## src/rtl/exe_pkg.sv

```systemverilog
// Shared definitions for the execution controller slice.
//   DW_DEF/RAW_DEF/MAW_DEF : default data, register-index and memory-address widths
//   state_e                : controller FSM states
//   op_e                   : encoded opcode, bit position of each decode strobe plus OP_ILL
//   encode_op()            : one-hot strobe vector -> op_e (OP_ILL unless exactly one bit set)
package exe_pkg;

  localparam int unsigned DW_DEF  = 8;
  localparam int unsigned RAW_DEF = 3;
  localparam int unsigned MAW_DEF = 8;
  localparam int unsigned NUM_OPS = 12;

  typedef enum logic [1:0] {IDLE, EXEC, MEM} state_e;

  // Enum order matches the strobe bit order used to build the strobe vector.
  typedef enum logic [3:0] {
    OP_LD, OP_AND, OP_STR, OP_ADD, OP_ADDI, OP_CMPLT, OP_CMPEQ,
    OP_CMPEQI, OP_SHFTR, OP_SHFTL, OP_INV, OP_MVI, OP_ILL
  } op_e;

  function automatic op_e encode_op(input logic [NUM_OPS-1:0] strobes);
    op_e         op;
    int unsigned hits;
    op   = OP_ILL;
    hits = 0;
    for (int unsigned i = 0; i < NUM_OPS; i++) begin
      if (strobes[i]) begin
        hits++;
        op = op_e'(4'(i));
      end
    end
    if (hits != 1) op = OP_ILL;
    return op;
  endfunction

endpackage

```

## src/rtl/exe_ctrl_if.sv

```systemverilog
// Bus bundle between the execution controller and its environment.
//   decode side : id_valid_i/id_ready_o handshake, twelve one-hot strobes, imm/src/dst fields
//   memory side : mem_req_o/we/addr/wdata request, mem_ack_i/mem_rdata_i completion
//   status side : wb_valid_o/wb_reg_o/wb_data_o, cmp_flag_o, retire_o, illegal_o
// modport slave is the controller; modport master is the decoder/memory/observer side.
interface exe_ctrl_if
  import exe_pkg::*;
#(
  parameter int unsigned DW  = DW_DEF,
  parameter int unsigned RAW = RAW_DEF,
  parameter int unsigned MAW = MAW_DEF
) ();

  logic           id_valid_i;
  logic           id_ready_o;
  logic           id_ld_i, id_and_i, id_str_i, id_add_i, id_addi_i, id_cmplt_i;
  logic           id_cmpeq_i, id_cmpeqi_i, id_shftr_i, id_shftl_i, id_inv_i, id_mvi_i;
  logic [MAW-1:0] imm_addr_const_i;
  logic [RAW-1:0] src_reg_i;
  logic [RAW-1:0] dst_reg_i;

  logic           mem_req_o;
  logic           mem_we_o;
  logic [MAW-1:0] mem_addr_o;
  logic [DW-1:0]  mem_wdata_o;
  logic           mem_ack_i;
  logic [DW-1:0]  mem_rdata_i;

  logic           wb_valid_o;
  logic [RAW-1:0] wb_reg_o;
  logic [DW-1:0]  wb_data_o;
  logic           cmp_flag_o;
  logic           retire_o;
  logic           illegal_o;

  modport master (
    output id_valid_i, id_ld_i, id_and_i, id_str_i, id_add_i, id_addi_i, id_cmplt_i,
           id_cmpeq_i, id_cmpeqi_i, id_shftr_i, id_shftl_i, id_inv_i, id_mvi_i,
           imm_addr_const_i, src_reg_i, dst_reg_i, mem_ack_i, mem_rdata_i,
    input  id_ready_o, mem_req_o, mem_we_o, mem_addr_o, mem_wdata_o,
           wb_valid_o, wb_reg_o, wb_data_o, cmp_flag_o, retire_o, illegal_o
  );

  modport slave (
    input  id_valid_i, id_ld_i, id_and_i, id_str_i, id_add_i, id_addi_i, id_cmplt_i,
           id_cmpeq_i, id_cmpeqi_i, id_shftr_i, id_shftl_i, id_inv_i, id_mvi_i,
           imm_addr_const_i, src_reg_i, dst_reg_i, mem_ack_i, mem_rdata_i,
    output id_ready_o, mem_req_o, mem_we_o, mem_addr_o, mem_wdata_o,
           wb_valid_o, wb_reg_o, wb_data_o, cmp_flag_o, retire_o, illegal_o
  );

endinterface

```

## src/rtl/exe_alu.sv

```systemverilog
// Single-cycle combinational ALU for the execution controller.
//   op       : encoded opcode
//   rd/rs    : destination and source register values (pre-write)
//   imm      : immediate field
//   result   : value to write into Rd when reg_we is set
//   flag_we  : compare instruction, load flag_val into the compare flag
module exe_alu
  import exe_pkg::*;
#(
  parameter int unsigned DW  = DW_DEF,
  parameter int unsigned MAW = MAW_DEF
) (
  input  op_e            op,
  input  logic [DW-1:0]  rd,
  input  logic [DW-1:0]  rs,
  input  logic [MAW-1:0] imm,
  output logic [DW-1:0]  result,
  output logic           reg_we,
  output logic           flag_we,
  output logic           flag_val
);

  logic [DW-1:0] imm_ext;
  assign imm_ext = DW'(imm);

  always_comb begin
    result   = '0;
    reg_we   = 1'b0;
    flag_we  = 1'b0;
    flag_val = 1'b0;
    unique case (op)
      OP_AND:    begin result = rd & rs;        reg_we = 1'b1; end
      OP_ADD:    begin result = rd + rs;        reg_we = 1'b1; end
      OP_ADDI:   begin result = rd + imm_ext;   reg_we = 1'b1; end
      OP_SHFTR:  begin result = rd >> 1;        reg_we = 1'b1; end
      OP_SHFTL:  begin result = rd << 1;        reg_we = 1'b1; end
      OP_INV:    begin result = ~rd;            reg_we = 1'b1; end
      OP_MVI:    begin result = imm_ext;        reg_we = 1'b1; end
      OP_CMPLT:  begin flag_we = 1'b1; flag_val = (rd < rs);       end
      OP_CMPEQ:  begin flag_we = 1'b1; flag_val = (rd == rs);      end
      OP_CMPEQI: begin flag_we = 1'b1; flag_val = (rd == imm_ext); end
      default:   ;
    endcase
  end

endmodule

```

## src/rtl/exe_ctrl.sv

```systemverilog
// Execution unit controller: accepts one decoded instruction per id handshake,
// owns the register file and compare flag, runs ALU ops in one EXEC cycle and
// sequences ld/str over the req/ack memory port; reports completion on
// registered wb/retire/illegal pulses.
//   clock   : rising-edge clock
//   reset_n : asynchronous active-low reset
//   bus     : exe_ctrl_if.slave (decode, memory and status signals)
module exe_ctrl
  import exe_pkg::*;
#(
  parameter int unsigned DW  = DW_DEF,
  parameter int unsigned RAW = RAW_DEF,
  parameter int unsigned MAW = MAW_DEF
) (
  input logic       clock,
  input logic       reset_n,
  exe_ctrl_if.slave bus
);

  localparam int unsigned NUM_REGS = 2 ** RAW;

  state_e         state, state_nx;
  op_e            op_in, op_q;
  logic [NUM_OPS-1:0] strobes;
  logic [MAW-1:0] imm_q;
  logic [RAW-1:0] src_q, dst_q;
  logic [DW-1:0]  regs [NUM_REGS];
  logic           flag_q;
  logic           ready;
  logic           in_mem, is_store;

  logic [DW-1:0]  alu_result;
  logic           alu_reg_we, alu_flag_we, alu_flag_val;

  logic           wb_valid_q, retire_q, illegal_q;
  logic [RAW-1:0] wb_reg_q;
  logic [DW-1:0]  wb_data_q;

  assign strobes = {bus.id_mvi_i, bus.id_inv_i, bus.id_shftl_i, bus.id_shftr_i,
                    bus.id_cmpeqi_i, bus.id_cmpeq_i, bus.id_cmplt_i, bus.id_addi_i,
                    bus.id_add_i, bus.id_str_i, bus.id_and_i, bus.id_ld_i};
  assign op_in   = encode_op(strobes);

  always_ff @(posedge clock or negedge reset_n) begin
    if (!reset_n) state <= IDLE;
    else          state <= state_nx;
  end

  always_comb begin
    state_nx = state;
    ready    = 1'b0;
    unique case (state)
      IDLE: begin
        ready = 1'b1;
        if (bus.id_valid_i) state_nx = (op_in == OP_LD || op_in == OP_STR) ? MEM : EXEC;
      end
      EXEC:    state_nx = IDLE;
      MEM:     if (bus.mem_ack_i) state_nx = IDLE;
      default: state_nx = IDLE;
    endcase
  end

  exe_alu #(.DW(DW), .MAW(MAW)) u_alu (
    .op       (op_q),
    .rd       (regs[dst_q]),
    .rs       (regs[src_q]),
    .imm      (imm_q),
    .result   (alu_result),
    .reg_we   (alu_reg_we),
    .flag_we  (alu_flag_we),
    .flag_val (alu_flag_val)
  );

  always_ff @(posedge clock or negedge reset_n) begin
    if (!reset_n) begin
      op_q       <= OP_ILL;
      imm_q      <= '0;
      src_q      <= '0;
      dst_q      <= '0;
      flag_q     <= 1'b0;
      wb_valid_q <= 1'b0;
      wb_reg_q   <= '0;
      wb_data_q  <= '0;
      retire_q   <= 1'b0;
      illegal_q  <= 1'b0;
      for (int unsigned i = 0; i < NUM_REGS; i++) regs[i] <= '0;
    end else begin
      wb_valid_q <= 1'b0;
      retire_q   <= 1'b0;
      illegal_q  <= 1'b0;
      unique case (state)
        IDLE: begin
          if (bus.id_valid_i) begin
            op_q  <= op_in;
            imm_q <= bus.imm_addr_const_i;
            src_q <= bus.src_reg_i;
            dst_q <= bus.dst_reg_i;
          end
        end
        EXEC: begin
          if (op_q == OP_ILL) illegal_q <= 1'b1;
          else                retire_q  <= 1'b1;
          if (alu_reg_we) begin
            regs[dst_q] <= alu_result;
            wb_valid_q  <= 1'b1;
            wb_reg_q    <= dst_q;
            wb_data_q   <= alu_result;
          end
          if (alu_flag_we) flag_q <= alu_flag_val;
        end
        MEM: begin
          if (bus.mem_ack_i) begin
            retire_q <= 1'b1;
            if (op_q == OP_LD) begin
              regs[dst_q] <= bus.mem_rdata_i;
              wb_valid_q  <= 1'b1;
              wb_reg_q    <= dst_q;
              wb_data_q   <= bus.mem_rdata_i;
            end
          end
        end
        default: ;
      endcase
    end
  end

  // Memory outputs decode straight from the state register so a reset drops
  // mem_req_o immediately; fields stay stable because nothing they depend on
  // changes while in MEM.
  assign in_mem   = (state == MEM);
  assign is_store = (op_q == OP_STR);

  assign bus.id_ready_o  = ready;
  assign bus.mem_req_o   = in_mem;
  assign bus.mem_we_o    = in_mem && is_store;
  assign bus.mem_addr_o  = in_mem ? imm_q : '0;
  assign bus.mem_wdata_o = (in_mem && is_store) ? regs[src_q] : '0;
  assign bus.wb_valid_o  = wb_valid_q;
  assign bus.wb_reg_o    = wb_reg_q;
  assign bus.wb_data_o   = wb_data_q;
  assign bus.cmp_flag_o  = flag_q;
  assign bus.retire_o    = retire_q;
  assign bus.illegal_o   = illegal_q;

endmodule
```

## src/flat_wrapper.sv

```systemverilog
// flat-port wrapper written by rule: the top's interface ports become plain ports
module exe_ctrl_flat import exe_pkg::*;
#(
  parameter int unsigned DW  = DW_DEF,
  parameter int unsigned RAW = RAW_DEF,
  parameter int unsigned MAW = MAW_DEF
)
  (clock, reset_n, bus_id_valid_i, bus_id_ld_i, bus_id_and_i, bus_id_str_i, bus_id_add_i, bus_id_addi_i, bus_id_cmplt_i, bus_id_cmpeq_i, bus_id_cmpeqi_i, bus_id_shftr_i, bus_id_shftl_i, bus_id_inv_i, bus_id_mvi_i, bus_imm_addr_const_i, bus_src_reg_i, bus_dst_reg_i, bus_mem_ack_i, bus_mem_rdata_i, bus_id_ready_o, bus_mem_req_o, bus_mem_we_o, bus_mem_addr_o, bus_mem_wdata_o, bus_wb_valid_o, bus_wb_reg_o, bus_wb_data_o, bus_cmp_flag_o, bus_retire_o, bus_illegal_o);
  exe_ctrl_if #(.DW(DW), .RAW(RAW), .MAW(MAW)) bus_i ();
  input logic clock;
  input logic reset_n;
  input wire logic [$bits(bus_i.id_valid_i)-1:0] bus_id_valid_i;
  input wire logic [$bits(bus_i.id_ld_i)-1:0] bus_id_ld_i;
  input wire logic [$bits(bus_i.id_and_i)-1:0] bus_id_and_i;
  input wire logic [$bits(bus_i.id_str_i)-1:0] bus_id_str_i;
  input wire logic [$bits(bus_i.id_add_i)-1:0] bus_id_add_i;
  input wire logic [$bits(bus_i.id_addi_i)-1:0] bus_id_addi_i;
  input wire logic [$bits(bus_i.id_cmplt_i)-1:0] bus_id_cmplt_i;
  input wire logic [$bits(bus_i.id_cmpeq_i)-1:0] bus_id_cmpeq_i;
  input wire logic [$bits(bus_i.id_cmpeqi_i)-1:0] bus_id_cmpeqi_i;
  input wire logic [$bits(bus_i.id_shftr_i)-1:0] bus_id_shftr_i;
  input wire logic [$bits(bus_i.id_shftl_i)-1:0] bus_id_shftl_i;
  input wire logic [$bits(bus_i.id_inv_i)-1:0] bus_id_inv_i;
  input wire logic [$bits(bus_i.id_mvi_i)-1:0] bus_id_mvi_i;
  input wire logic [$bits(bus_i.imm_addr_const_i)-1:0] bus_imm_addr_const_i;
  input wire logic [$bits(bus_i.src_reg_i)-1:0] bus_src_reg_i;
  input wire logic [$bits(bus_i.dst_reg_i)-1:0] bus_dst_reg_i;
  input wire logic [$bits(bus_i.mem_ack_i)-1:0] bus_mem_ack_i;
  input wire logic [$bits(bus_i.mem_rdata_i)-1:0] bus_mem_rdata_i;
  output wire logic [$bits(bus_i.id_ready_o)-1:0] bus_id_ready_o;
  output wire logic [$bits(bus_i.mem_req_o)-1:0] bus_mem_req_o;
  output wire logic [$bits(bus_i.mem_we_o)-1:0] bus_mem_we_o;
  output wire logic [$bits(bus_i.mem_addr_o)-1:0] bus_mem_addr_o;
  output wire logic [$bits(bus_i.mem_wdata_o)-1:0] bus_mem_wdata_o;
  output wire logic [$bits(bus_i.wb_valid_o)-1:0] bus_wb_valid_o;
  output wire logic [$bits(bus_i.wb_reg_o)-1:0] bus_wb_reg_o;
  output wire logic [$bits(bus_i.wb_data_o)-1:0] bus_wb_data_o;
  output wire logic [$bits(bus_i.cmp_flag_o)-1:0] bus_cmp_flag_o;
  output wire logic [$bits(bus_i.retire_o)-1:0] bus_retire_o;
  output wire logic [$bits(bus_i.illegal_o)-1:0] bus_illegal_o;
  assign bus_i.id_valid_i = bus_id_valid_i;
  assign bus_i.id_ld_i = bus_id_ld_i;
  assign bus_i.id_and_i = bus_id_and_i;
  assign bus_i.id_str_i = bus_id_str_i;
  assign bus_i.id_add_i = bus_id_add_i;
  assign bus_i.id_addi_i = bus_id_addi_i;
  assign bus_i.id_cmplt_i = bus_id_cmplt_i;
  assign bus_i.id_cmpeq_i = bus_id_cmpeq_i;
  assign bus_i.id_cmpeqi_i = bus_id_cmpeqi_i;
  assign bus_i.id_shftr_i = bus_id_shftr_i;
  assign bus_i.id_shftl_i = bus_id_shftl_i;
  assign bus_i.id_inv_i = bus_id_inv_i;
  assign bus_i.id_mvi_i = bus_id_mvi_i;
  assign bus_i.imm_addr_const_i = bus_imm_addr_const_i;
  assign bus_i.src_reg_i = bus_src_reg_i;
  assign bus_i.dst_reg_i = bus_dst_reg_i;
  assign bus_i.mem_ack_i = bus_mem_ack_i;
  assign bus_i.mem_rdata_i = bus_mem_rdata_i;
  assign bus_id_ready_o = bus_i.id_ready_o;
  assign bus_mem_req_o = bus_i.mem_req_o;
  assign bus_mem_we_o = bus_i.mem_we_o;
  assign bus_mem_addr_o = bus_i.mem_addr_o;
  assign bus_mem_wdata_o = bus_i.mem_wdata_o;
  assign bus_wb_valid_o = bus_i.wb_valid_o;
  assign bus_wb_reg_o = bus_i.wb_reg_o;
  assign bus_wb_data_o = bus_i.wb_data_o;
  assign bus_cmp_flag_o = bus_i.cmp_flag_o;
  assign bus_retire_o = bus_i.retire_o;
  assign bus_illegal_o = bus_i.illegal_o;
  exe_ctrl #(.DW(DW), .RAW(RAW), .MAW(MAW)) u_core (.clock(clock), .reset_n(reset_n), .bus(bus_i));
endmodule
```

## config.mk

```make
export PLATFORM = ihp-sg13g2
export DESIGN_NAME = exe_ctrl_flat
export DESIGN_NICKNAME = d
export VERILOG_FILES = /design/src/rtl/exe_pkg.sv /design/src/rtl/exe_ctrl_if.sv /design/src/rtl/exe_alu.sv /design/src/rtl/exe_ctrl.sv /design/src/flat_wrapper.sv
export SDC_FILE = /design/constraint.sdc
export NUM_CORES = 1
export LEC_CHECK = 0
export BUFFER_PORTS_ARGS = -buffer_cell sg13g2_buf_2
export CAP_MARGIN = 20
export CORE_MARGIN = 20
export CORE_UTILIZATION = 40
export CTS_BUF_LIST = sg13g2_buf_8
export CTS_CLUSTER_DIAMETER = 40
export DETAILED_ROUTE_END_ITERATION = 8
export PLACE_DENSITY_LB_ADDON = 0.05
export SLEW_MARGIN = 30
export SYNTH_ARGS = -nofsm -noshare
export SYNTH_HDL_FRONTEND = slang
export SYNTH_SLANG_ARGS = --single-unit
```

## constraint.sdc

```tcl
create_clock -name clock -period 6.1 [get_ports clock]
set_input_delay 0.305 -clock clock [delete_from_list [all_inputs] [get_ports clock]]
set_output_delay 0.305 -clock clock [all_outputs]
set_load 0.05 [all_outputs]
```

==> impl_results.md, run 1 <==
* Filler cells at 1,785
* Yosys warns at 1
* RSZ-0062 raised after global routing: no
* Gpl congestion at 0.471
* Headroom to the max-slew limit at 0.653
* Final Skew at 0.0152 ns
* Leak at approximately 1100 nW
* Area grow syn2layout at 7.93%
* Syn_area_per_cell at 17.1 sq um
* Max Fclk at roughly 330 MHz
* Critical path data required time at 6.19 ns
* Vias at 5,634
* Failing checks: max-fanout violations
* Initial DRC Count at 247
* GRT Residual Overflow at 0
* Seq/Total Area, Yosys at 0.393
* Post-Synthesis Cells at 724
* Post-DP HPWL at 22,400 um
* Setup TNS at 0 ns
* Top_reg_cell synth: dfrbpq_1
* Critical-path maximum fanout at 8
* Syn_nets at 762
* Pre-antenna DRT Iters at 4
* Final Critical Period at 3.04 ns
* Worst min path class: primary input to register
* Count of state elements after synthesis at 99
* Fin crit share at 0.498
* Die area at 46,500 sq um
* Hold Fails Final Rpt at 0
* Crit start category: register
* Row count at 45
* Post-route cell area at 13,300 sq um
* DR DRC count at 0
* CP endpoint kind: register
* Clk sink count at between 90 and 100
* I/O pins at 72
* Fin nets at 856
* # resized after CTS at 0
* Outcome: finished, violations left
* Worst-path clk slew at 0.04 ns
* Worst Path Arrival at 3.12 ns
* I/O Buffers at 71
* Routed wire length at 28,000 um
* First-pass GRT wire length at 42,800 um
* Clock buffers created by TritonCTS at 17
* Setup Crit Path Kind: register to register
* Post-synthesis cell type count at 34
* Hold path cells at 3
* Initial Util at 0.415
* DRT antenna net count at 0
* Slew Viols, Final at 0
* Register-to-Register Path Depth at 12
* Share of layout cells above drive strength 1 at 0.117
* Actual slew at the worst max-slew pin at 0.870 ns
* Die Ht at 216 um
* Antenna violations before repair at 0
* Pwr per Cell Area at 120 nW/um^2
* CTS tree: built
* DP Area at 12,900 sq um
* Tapcells at 0
* Die X at 216 um
* Clock insertion delay at the later pin of the skew report at 0.25 ns
* WL per Instance at 33.8 um
* Pin count of the biggest net entering global routing at 17
* Max Buffers Root-to-Sink at 2
* Final Setup Violations at 0
* Max VDD drop at 1.64 mV
* H-Tree Depth at 4
* Hold-fix buffers at CTS at 0
* Root cell of the clock tree: buf_8
* Via density at 6.80
* GRT Total Usage at 0.0814
* Metal3 WL at 13,500 um
* Max-fanout violation count at 1
* Post-Syn Area at 12,400 sq um
* Post CTS Setup Buffer Count at 0
* Metal2 WL at 13,500 um
* Number of diodes at 0
* Max cap viols at 0
* Metal4 wire len at 1020 um
* Vias in the first global route at ~6,000
* CORE AREA at between 20,000 and 30,000 sq um
[critical path: stages, from the launching register on]
cell and delay, ns:
dfrbpq_1 0.22, buf_1 0.18, buf_1 0.23, buf_1 0.23, nor2b_1 0.07, mux2_1 0.12
a221oi_1 0.52, xnor2_1 0.35, mux2_1 0.23, a221oi_1 0.24, buf_1 0.25, and3_1 0.17
a221oi_1 0.08
[per-layer routing]
layer | part of all wire | global-route usage
Metal3 | 0.48 | 0.140
Metal2 | 0.48 | 0.189
Metal5 | 0 | 0
Metal4 | 0.037 | 0.00201
[Yosys cell counts, types with 9 or more instances]
master | instances | area, sq um
o21ai_1 | 43 | 390
buf_1 | 37 | 269
and3_1 | 14 | 178
mux2_1 | 109 | 1980
nand2b_1 | 16 | 145
nor2_1 | 54 | 392
inv_1 | 31 | 169
buf_2 | 20 | 181
a21oi_1 | 28 | 254
nand3_1 | 10 | 90.7
a22oi_1 | 14 | 152
nor3_1 | 14 | 127
xnor2_1 | 19 | 276
and2_1 | 37 | 336
a221oi_1 | 25 | 363
nand2_1 | 38 | 276
dfrbpq_1 | 99 | 4850
nor2b_1 | 34 | 308
nor4_1 | 9 | 98.0
mux4_1 | 21 | 800
[kinds of logic after synthesis]
| logic type | Yosys count | synth area share |
|---|---|---|
| DFF | 99 | 0.393 |
| and+or+nand+nor | 250 | 0.181 |
| xor gates and xnor gates | 22 | 0.0258 |
| muxes | 130 | 0.225 |
| AOI/OAI and AO/OA | 123 | 0.108 |
| buffers and inverters | 100 | 0.0676 |
[power breakdown]
group | switching, mW | internal, mW | total [mW]
clock network | 0.176 | 0.210 | 0.386
logic | 0.131 | 0.131 | 0.262
registers | 0.0260 | 0.928 | 0.954
[path summary, 6_finish.rpt]
check / start / end / slack, ns
min in group asynchronous: reset_n / u_core.regs[5]$_DFFE_PN0P_ / 0.28
hold / removal: bus_mem_ack_i / u_core.bus.retire_o$_DFF_PN0_ / 0.24
setup reg to reg: u_core.dst_q[0]$_DFFE_PN0P_ / u_core.regs[7]$_DFFE_PN0P_ / 3.06
hold reg to reg: u_core.bus.wb_reg_o[1]$_DFFE_PN0P_ / u_core.bus.wb_reg_o[1]$_DFFE_PN0P_ / 0.29
max in group asynchronous: reset_n / u_core.dst_q[1]$_DFFE_PN0P_ / 4.34
setup / recovery: u_core.dst_q[0]$_DFFE_PN0P_ / u_core.regs[7]$_DFFE_PN0P_ / 3.06
[layout by cell type, fill, tap and decap left out]
cell type and n:
a21o_1 7, a21oi_1 28, a21oi_2 6, a221oi_1 25, a22oi_1 14, and2_1 37, and3_1 14, and4_1 2
buf_1 72, buf_2 71, buf_8 17, dfrbpq_1 99, inv_1 44, inv_2 1, mux2_1 109, mux4_1 21
nand2_1 38, nand2b_1 16, nand3_1 10, nand3b_1 7, nand4_1 5, nor2_1 54, nor2_2 2, nor2b_1 34
nor3_1 14, nor4_1 9, o21ai_1 43, or2_1 3, or3_1 4, or4_1 1, xnor2_1 19, xor2_1 3
[state kept, by name (all words and copies together), names as in the netlist, 2 cells and up]
register / flops
u_core.bus.wb_data_o: 8
u_core.bus.wb_reg_o: 3
u_core.dst_q: 3
u_core.imm_q: 8
u_core.op_q: 4
u_core.regs: 64
u_core.src_q: 3
u_core.state: 2
[stage by stage]
stage | utilization | cells | hold WS (ns) | power (mW) | worst slack [ns]
after floorplan | - | 724 | 0.284 | 1.16 | 4.15
after detailed placement | 0.432 | 799 | 0.288 | 1.22 | 3.16
final | 0.447 | 829 | 0.244 | 1.60 | 3.06
after CTS | 0.447 | 829 | 0.222 | 1.61 | 3.15
after global routing | 0.447 | 829 | 0.190 | 1.65 | 2.93
after global placement | 0.432 | 799 | 0.281 | 1.22 | 3.29
[final cells by class]
cell class / instances / area (sq um) / area share
Inverter: 32 / 176 / 0.0132
Clock inverter: 13 / 70.8 / 0.00531
Timing Repair Buffer: 143 / 1170 / 0.0875
Clock buffer: 17 / 401 / 0.0301
Sequential cell: 99 / 4850 / 0.364
Multi-Input combinational cell: 525 / 6670 / 0.500
No activity file was read; power rests on OpenSTA's default activity.
==> run 2, diff against run 1 <==
==> constraint.sdc (replaced) <==
create_clock -name clock -period 3.1 [get_ports clock]
set_input_delay 0.155 -clock clock [delete_from_list [all_inputs] [get_ports clock]]
set_output_delay 0.155 -clock clock [all_outputs]
set_load 0.05 [all_outputs]
==> run 2 against run 1 <==
  * The flow still finishes with violations (max-fanout violations)
  * Die area did not move
  * Highest routed layer unchanged
  * First-iteration DRC count up 39%
  * Cell count increased by 1.2%
  * Design area grew 0.63%
  * Register-to-register slack got worse by 2.7 ns
  * Clock power increased by 98%
  * Sequential cell count unchanged
  * Global-route usage up 0.28 points
  * Critical path depth stayed put
==> impl_results.md, run 2 (synthesis results as in run 1) <==
* Initial Util at 0.415
* Cells after DPL at between 800 and 900
* Fin crit share at 0.881
* CP endpoint kind: register
* Seq. cell area at 4850 sq um
* Tapcells at 0
* Setup Crit Path Kind: register to register
* Routed wire length at roughly 29,000 um
* # resized after CTS at 0
* Register-to-Register Path Depth at 12
* Crit start category: register
* Failing checks: max-fanout violations
* Post-DP HPWL at 22,700 um
* Area grow syn2layout at 8.61%
* Setup TNS at 0 ns
* H-Tree Depth at 4
* Flop pwr share at 0.598
* Clock power share at 0.242
* GRT Total Usage at 0.0842
* Pre-antenna DRT Iters at 4
* DRT antenna net count at 0
* Critical-path cell list: buf_2, buf_1, mux4_1, mux2_1, o21ai_1, a221oi_1, o21ai_1, nand4_1, nor2b_1, mux2_1, buf_1, a221oi_1
* Sw Ratio at 0.208
* RSZ-0062 raised after global routing: no
* Actual slew at the worst max-slew pin at 0.770 ns
* Max cap viols at 0
* Die Ht at 216 um
* Commonest cells after routing, fill and taps aside: mux2_1 (109), dfrbpq_1 (99), buf_2 (77)
* Worst setup margin at 0.368 ns
* CTS tree: built
* Clock buffers created by TritonCTS at 17
* Clock insertion delay at the later pin of the skew report at 0.24 ns
* Int Power at roughly 2.5 mW
* Vias at 5,824
* Critical path data required time at between 3 and 4 ns
* Antenna violations before repair at 0
* Pwr per Cell Area at approximately 240 nW/um^2
* Max Buffers Root-to-Sink at 2
* GRT Residual Overflow at 0
* Comb pwr share at 0.160
* Number of diodes at 0
* Filler cells at 1,820
* Most common cell after layout, fill and taps aside: mux2_1
* Crit path largest cell delay at 0.38 ns
* Max-fanout violation count at 1
* Max Fclk at 366 MHz
* Gpl congestion at 0.473
* Max VDD drop at about 3.8 mV
* Row count at 45
* Critical-path maximum fanout at 8
* Hold path cells at 3
* Via density at about 7
* WL per Instance at roughly 34 um
* I/O Buffers at 71
* I/O pins at 72
* Vias in the first global route at a little over 6,000
* Reg with most FFs: u_core.regs
* Worst-path clk slew at 0.03 ns
* Hold-fix buffers at CTS at 0
* Initial DRC Count at 343
* Final Skew at ~0.0066 ns
* Post-route cell area at 13,400 sq um
* Fin nets at 866
* Clk sink count at 99
* Net Sw Power at 0.657 mW
* Hold Fails Final Rpt at 0
* Share of layout cells above drive strength 1 at 0.123
* Fin util at 0.450
* DP Area at 12,900 sq um
* Non-filler cells, final at 839
* Slew Viols, Final at 0
* Worst min path class: primary input to register
* Hold slack at 0.0947 ns
* Die X at 216 um
* Tot Pwr at approximately 3.2 mW
* Post CTS Setup Buffer Count at 0
* DR DRC count at 0
* Leak at 1080 nW
* Final Critical Period at 2.73 ns
* Final Setup Violations at 0
* CORE AREA at 29,800 sq um
* Crit-path slowest cell: dfrbpq_1
* First-pass GRT wire length at around 44,000 um
* Pin count of the biggest net entering global routing at 17
* Headroom to the max-slew limit at 0.693
* Worst Path Arrival at 2.83 ns
* Place WS at 0.391 ns
* Outcome: finished, violations left
* Root cell of the clock tree: buf_8
* Die area at 46,500 sq um
* Multi-input logic area at around 6700 sq um
* Max reg flops at 64
## run 2: routing by layer
metal   track usage  routed length, um  vias up
Metal5            0                  0        -
Metal4      0.00220                924        0
Metal3        0.145              13800      155
Metal2        0.195              13800     2786
Metal1            -                  -     2883
## run 2: power groups by stage
| stage | Clock, mW | Sequential (mW) | Combinational [mW] |
|---|---|---|---|
| 4_1_cts | 0.781 | 1.89 | 0.507 |
| 6_report | 0.764 | 1.89 | 0.506 |
| 3_5_place_dp | 0 | 1.91 | 0.504 |
| 2_1_floorplan | 0 | 1.92 | 0.367 |
| 3_3_place_gp | 0 | 1.91 | 0.503 |
| 5_1_grt | 0.832 | 1.90 | 0.546 |
## run 2: path summary, 6_finish.rpt
check | start | to | slack, ns
max | u_core.src_q[0]$_DFFE_PN0P_ | u_core.regs[31]$_DFFE_PN0P_ | 0.37
min | bus_mem_ack_i | u_core.bus.retire_o$_DFF_PN0_ | 0.09
max reg2reg | u_core.src_q[0]$_DFFE_PN0P_ | u_core.regs[31]$_DFFE_PN0P_ | 0.37
min reg2reg | u_core.bus.wb_reg_o[2]$_DFFE_PN0P_ | u_core.bus.wb_reg_o[2]$_DFFE_PN0P_ | 0.29
max in group asynchronous | reset_n | u_core.regs[11]$_DFFE_PN0P_ | 2.08
min in group asynchronous | reset_n | u_core.regs[39]$_DFFE_PN0P_ | 0.18
## run 2: cell type report
type / instances / area share
sequential: 99 / 0.361
timing repair buffer: 153 / 0.0932
inverter: 32 / 0.0131
clock inverter: 13 / 0.00527
clock buffer: 17 / 0.0299
multi-input combinational: 525 / 0.497
## run 2: worst max-delay path: cells and delay by family, from the launching register on
kind            cells  cell delay (ns)
flops               1             0.38
mux                 3             0.63
compound gates      4             0.59
simple gates        2             0.41
buf+inv             3             0.59
==> run 3, diff against run 2 <==
--- a/config.mk
+++ b/config.mk
@@ -7,6 +7,8 @@
 export LEC_CHECK = 0
 export BUFFER_PORTS_ARGS = -buffer_cell sg13g2_buf_2
 export CAP_MARGIN = 20
+export CELL_PAD_IN_SITES_DETAIL_PLACEMENT = 1
+export CELL_PAD_IN_SITES_GLOBAL_PLACEMENT = 1
 export CORE_MARGIN = 20
 export CORE_UTILIZATION = 40
 export CTS_BUF_LIST = sg13g2_buf_8
==> run 3 against run 2 <==
  * Sequential cell count stayed put
  * Hold slack better by 0.015 ns
  * Via count is 1.5% lower
  * Routed wire length is 5.9% higher
  * The run still ends with max-fanout violations unresolved
  * Utilization is 0.10 points lower
==> impl_results.md, run 3 (synthesis results as in run 1) <==
* Clock buffers created by TritonCTS at 17
* Clock power share at 0.240
* Tapcells at 0
* Register-to-register setup slack at 0.42 ns
* Pwr per Cell Area at 236 nW/um^2
* I/O Buffers at 71
* Filler cells at 2,028
* Most common cell after layout, fill and taps aside: mux2_1
* Hold-fix buffers at CTS at 0
* Vias at 5,739
* Final Setup Violations at 0
* Hold Fails Final Rpt at 0
* Post-DP HPWL at 24,300 um
* Gpl congestion at a little under 0.5
* Outcome: finished, violations left
* Clk sink count at 99
* CP endpoint kind: register
* Worst min path class: primary input to register
* Die area at 46,500 sq um
* Initial Util at 0.415
* Pin count of the biggest net entering global routing at 17
* Comb pwr share at 0.163
* Fin crit share at 0.866
* Share of layout cells above drive strength 1 at 0.122
* DR DRC count at 0
* Metal4 wire len at about 500 um
* Max Fclk at between 300 and 400 MHz
* Die X at 216 um
* Max-fanout violation count at 1
* Leak at around 1000 nW
* DRT antenna net count at 0
* Flop pwr share at 0.598
* Antenna violations before repair at 0
* Seq. cell area at 4850 sq um
* Critical path data required time at 3.18 ns
* RSZ-0062 raised after global routing: no
* # resized after CTS at 0
* Initial DRC Count at 225
* Slew Viols, Final at 0
* Fin nets at 862
* CTS tree: built
* Final Critical Period at 2.68 ns
* Max reg flops at 64
* H-Tree Depth at 4
* CORE AREA at between 20,000 and 30,000 sq um
* Worst-path clk slew at about 0.030 ns
* Final Skew at about 0.006 ns
* GRT Residual Overflow at 0
* Critical-path maximum fanout at 8
* Multi-input logic area at 6670 sq um
* Max VDD drop at between 2 and 3 mV
* Via density at 6.87
* Die Ht at 216 um
* Commonest cells after routing, fill and taps aside: mux2_1 (109), dfrbpq_1 (99), buf_2 (76)
* Place WS at 0.403 ns
* Worst Path Arrival at 2.77 ns
* Worst setup margin at 0.417 ns
* Actual slew at the worst max-slew pin at about 0.69 ns
* Failing checks: max-fanout violations
* Reg with most FFs: u_core.regs
* WL per Instance at 36.2 um
* Routed wire length at 30,200 um
* Setup Crit Path Kind: register to register
* Int Power at 2.50 mW
* Setup TNS at 0 ns
* Row count at 45
* GRT Total Usage at 0.0893
* Headroom to the max-slew limit at 0.725
* Metal2 WL at 15,800 um
* I/O pins at 72
* Area grow syn2layout at 8.36%
* Clock insertion delay at the later pin of the skew report at 0.24 ns
* Metal3 WL at 13,900 um
* Post CTS Setup Buffer Count at 0
* First-pass GRT wire length at between 40,000 and 50,000 um
* Root cell of the clock tree: buf_8
* Max cap viols at 0
* Crit start category: register
* Pre-antenna DRT Iters at 4
* Max Buffers Root-to-Sink at 2
* Sw Ratio at 0.210
* Net Sw Power at 0.666 mW
* Number of diodes at 0
* Vias in the first global route at 6,331
run 3: cell count changes in the layout (fill, tap and decap cells not counted), sizes merged:
cell  before  now
buf      170  166
run 3: layout make-up:
type,instances,share of cell area
timing repair buffer,149,0.0911
clock buffer,17,0.0300
multi-input combinational,525,0.498
sequential,99,0.362
clock inverter,13,0.00529
inverter,32,0.0131
run 3: power groups by stage:
| stage | Sequential (mW) | Clock [mW] | Combinational [mW] |
|---|---|---|---|
| after detailed placement | 1.91 | 0 | 0.515 |
| after global routing | 1.90 | 0.826 | 0.553 |
| final | 1.89 | 0.759 | 0.515 |
| after global placement | 1.91 | 0 | 0.502 |
| after CTS | 1.89 | 0.774 | 0.517 |
| after floorplan | 1.92 | 0 | 0.367 |
run 3: worst max-delay path: stages (launching register included):
cell      delay [ns]
dfrbpq_1        0.35
buf_1           0.33
mux4_1          0.30
mux2_1          0.17
o21ai_1         0.21
nand2_1         0.16
nand2b_1        0.08
nand4_1         0.24
nor2b_1         0.13
mux2_1          0.22
buf_1           0.16
a221oi_1        0.17
run 3: worst paths after layout:
kind | endpoint | depth (start not counted) | start
hold reg to reg | u_core.bus.wb_reg_o[2]$_DFFE_PN0P_ | 2 | u_core.bus.wb_reg_o[2]$_DFFE_PN0P_
setup / recovery | u_core.regs[63]$_DFFE_PN0P_ | 11 | u_core.src_q[0]$_DFFE_PN0P_
max in group asynchronous | u_core.imm_q[2]$_DFFE_PN0P_ | 4 | reset_n
min in group asynchronous | u_core.regs[7]$_DFFE_PN0P_ | 1 | reset_n
hold / removal | u_core.bus.retire_o$_DFF_PN0_ | 3 | bus_mem_ack_i
setup reg to reg | u_core.regs[63]$_DFFE_PN0P_ | 11 | u_core.src_q[0]$_DFFE_PN0P_
run 3: routing by layer:
layer | up-vias | global-route usage | share of wire
Metal2 | 2776 | 0.218 | 0.52
Metal5 | - | 0 | 0.00096
Metal3 | 88 | 0.145 | 0.46
Metal4 | 7 | 0.00182 | 0.016
Metal1 | 2868 | - | -
run 3: metrics by stage:
stage | total power, mW | hold slack, ns | instances | area [sq um] | utilization
after floorplan | 2.28 | 0.251 | 724 | 12400 | -
after global placement | 2.41 | 0.280 | 805 | 12900 | 0.433
after detailed placement | 2.43 | 0.283 | 805 | 12900 | 0.433
after CTS | 3.18 | 0.0914 | 835 | 13400 | 0.449
after global routing | 3.28 | 0.0882 | 835 | 13400 | 0.449
final | 3.16 | 0.110 | 835 | 13400 | 0.449
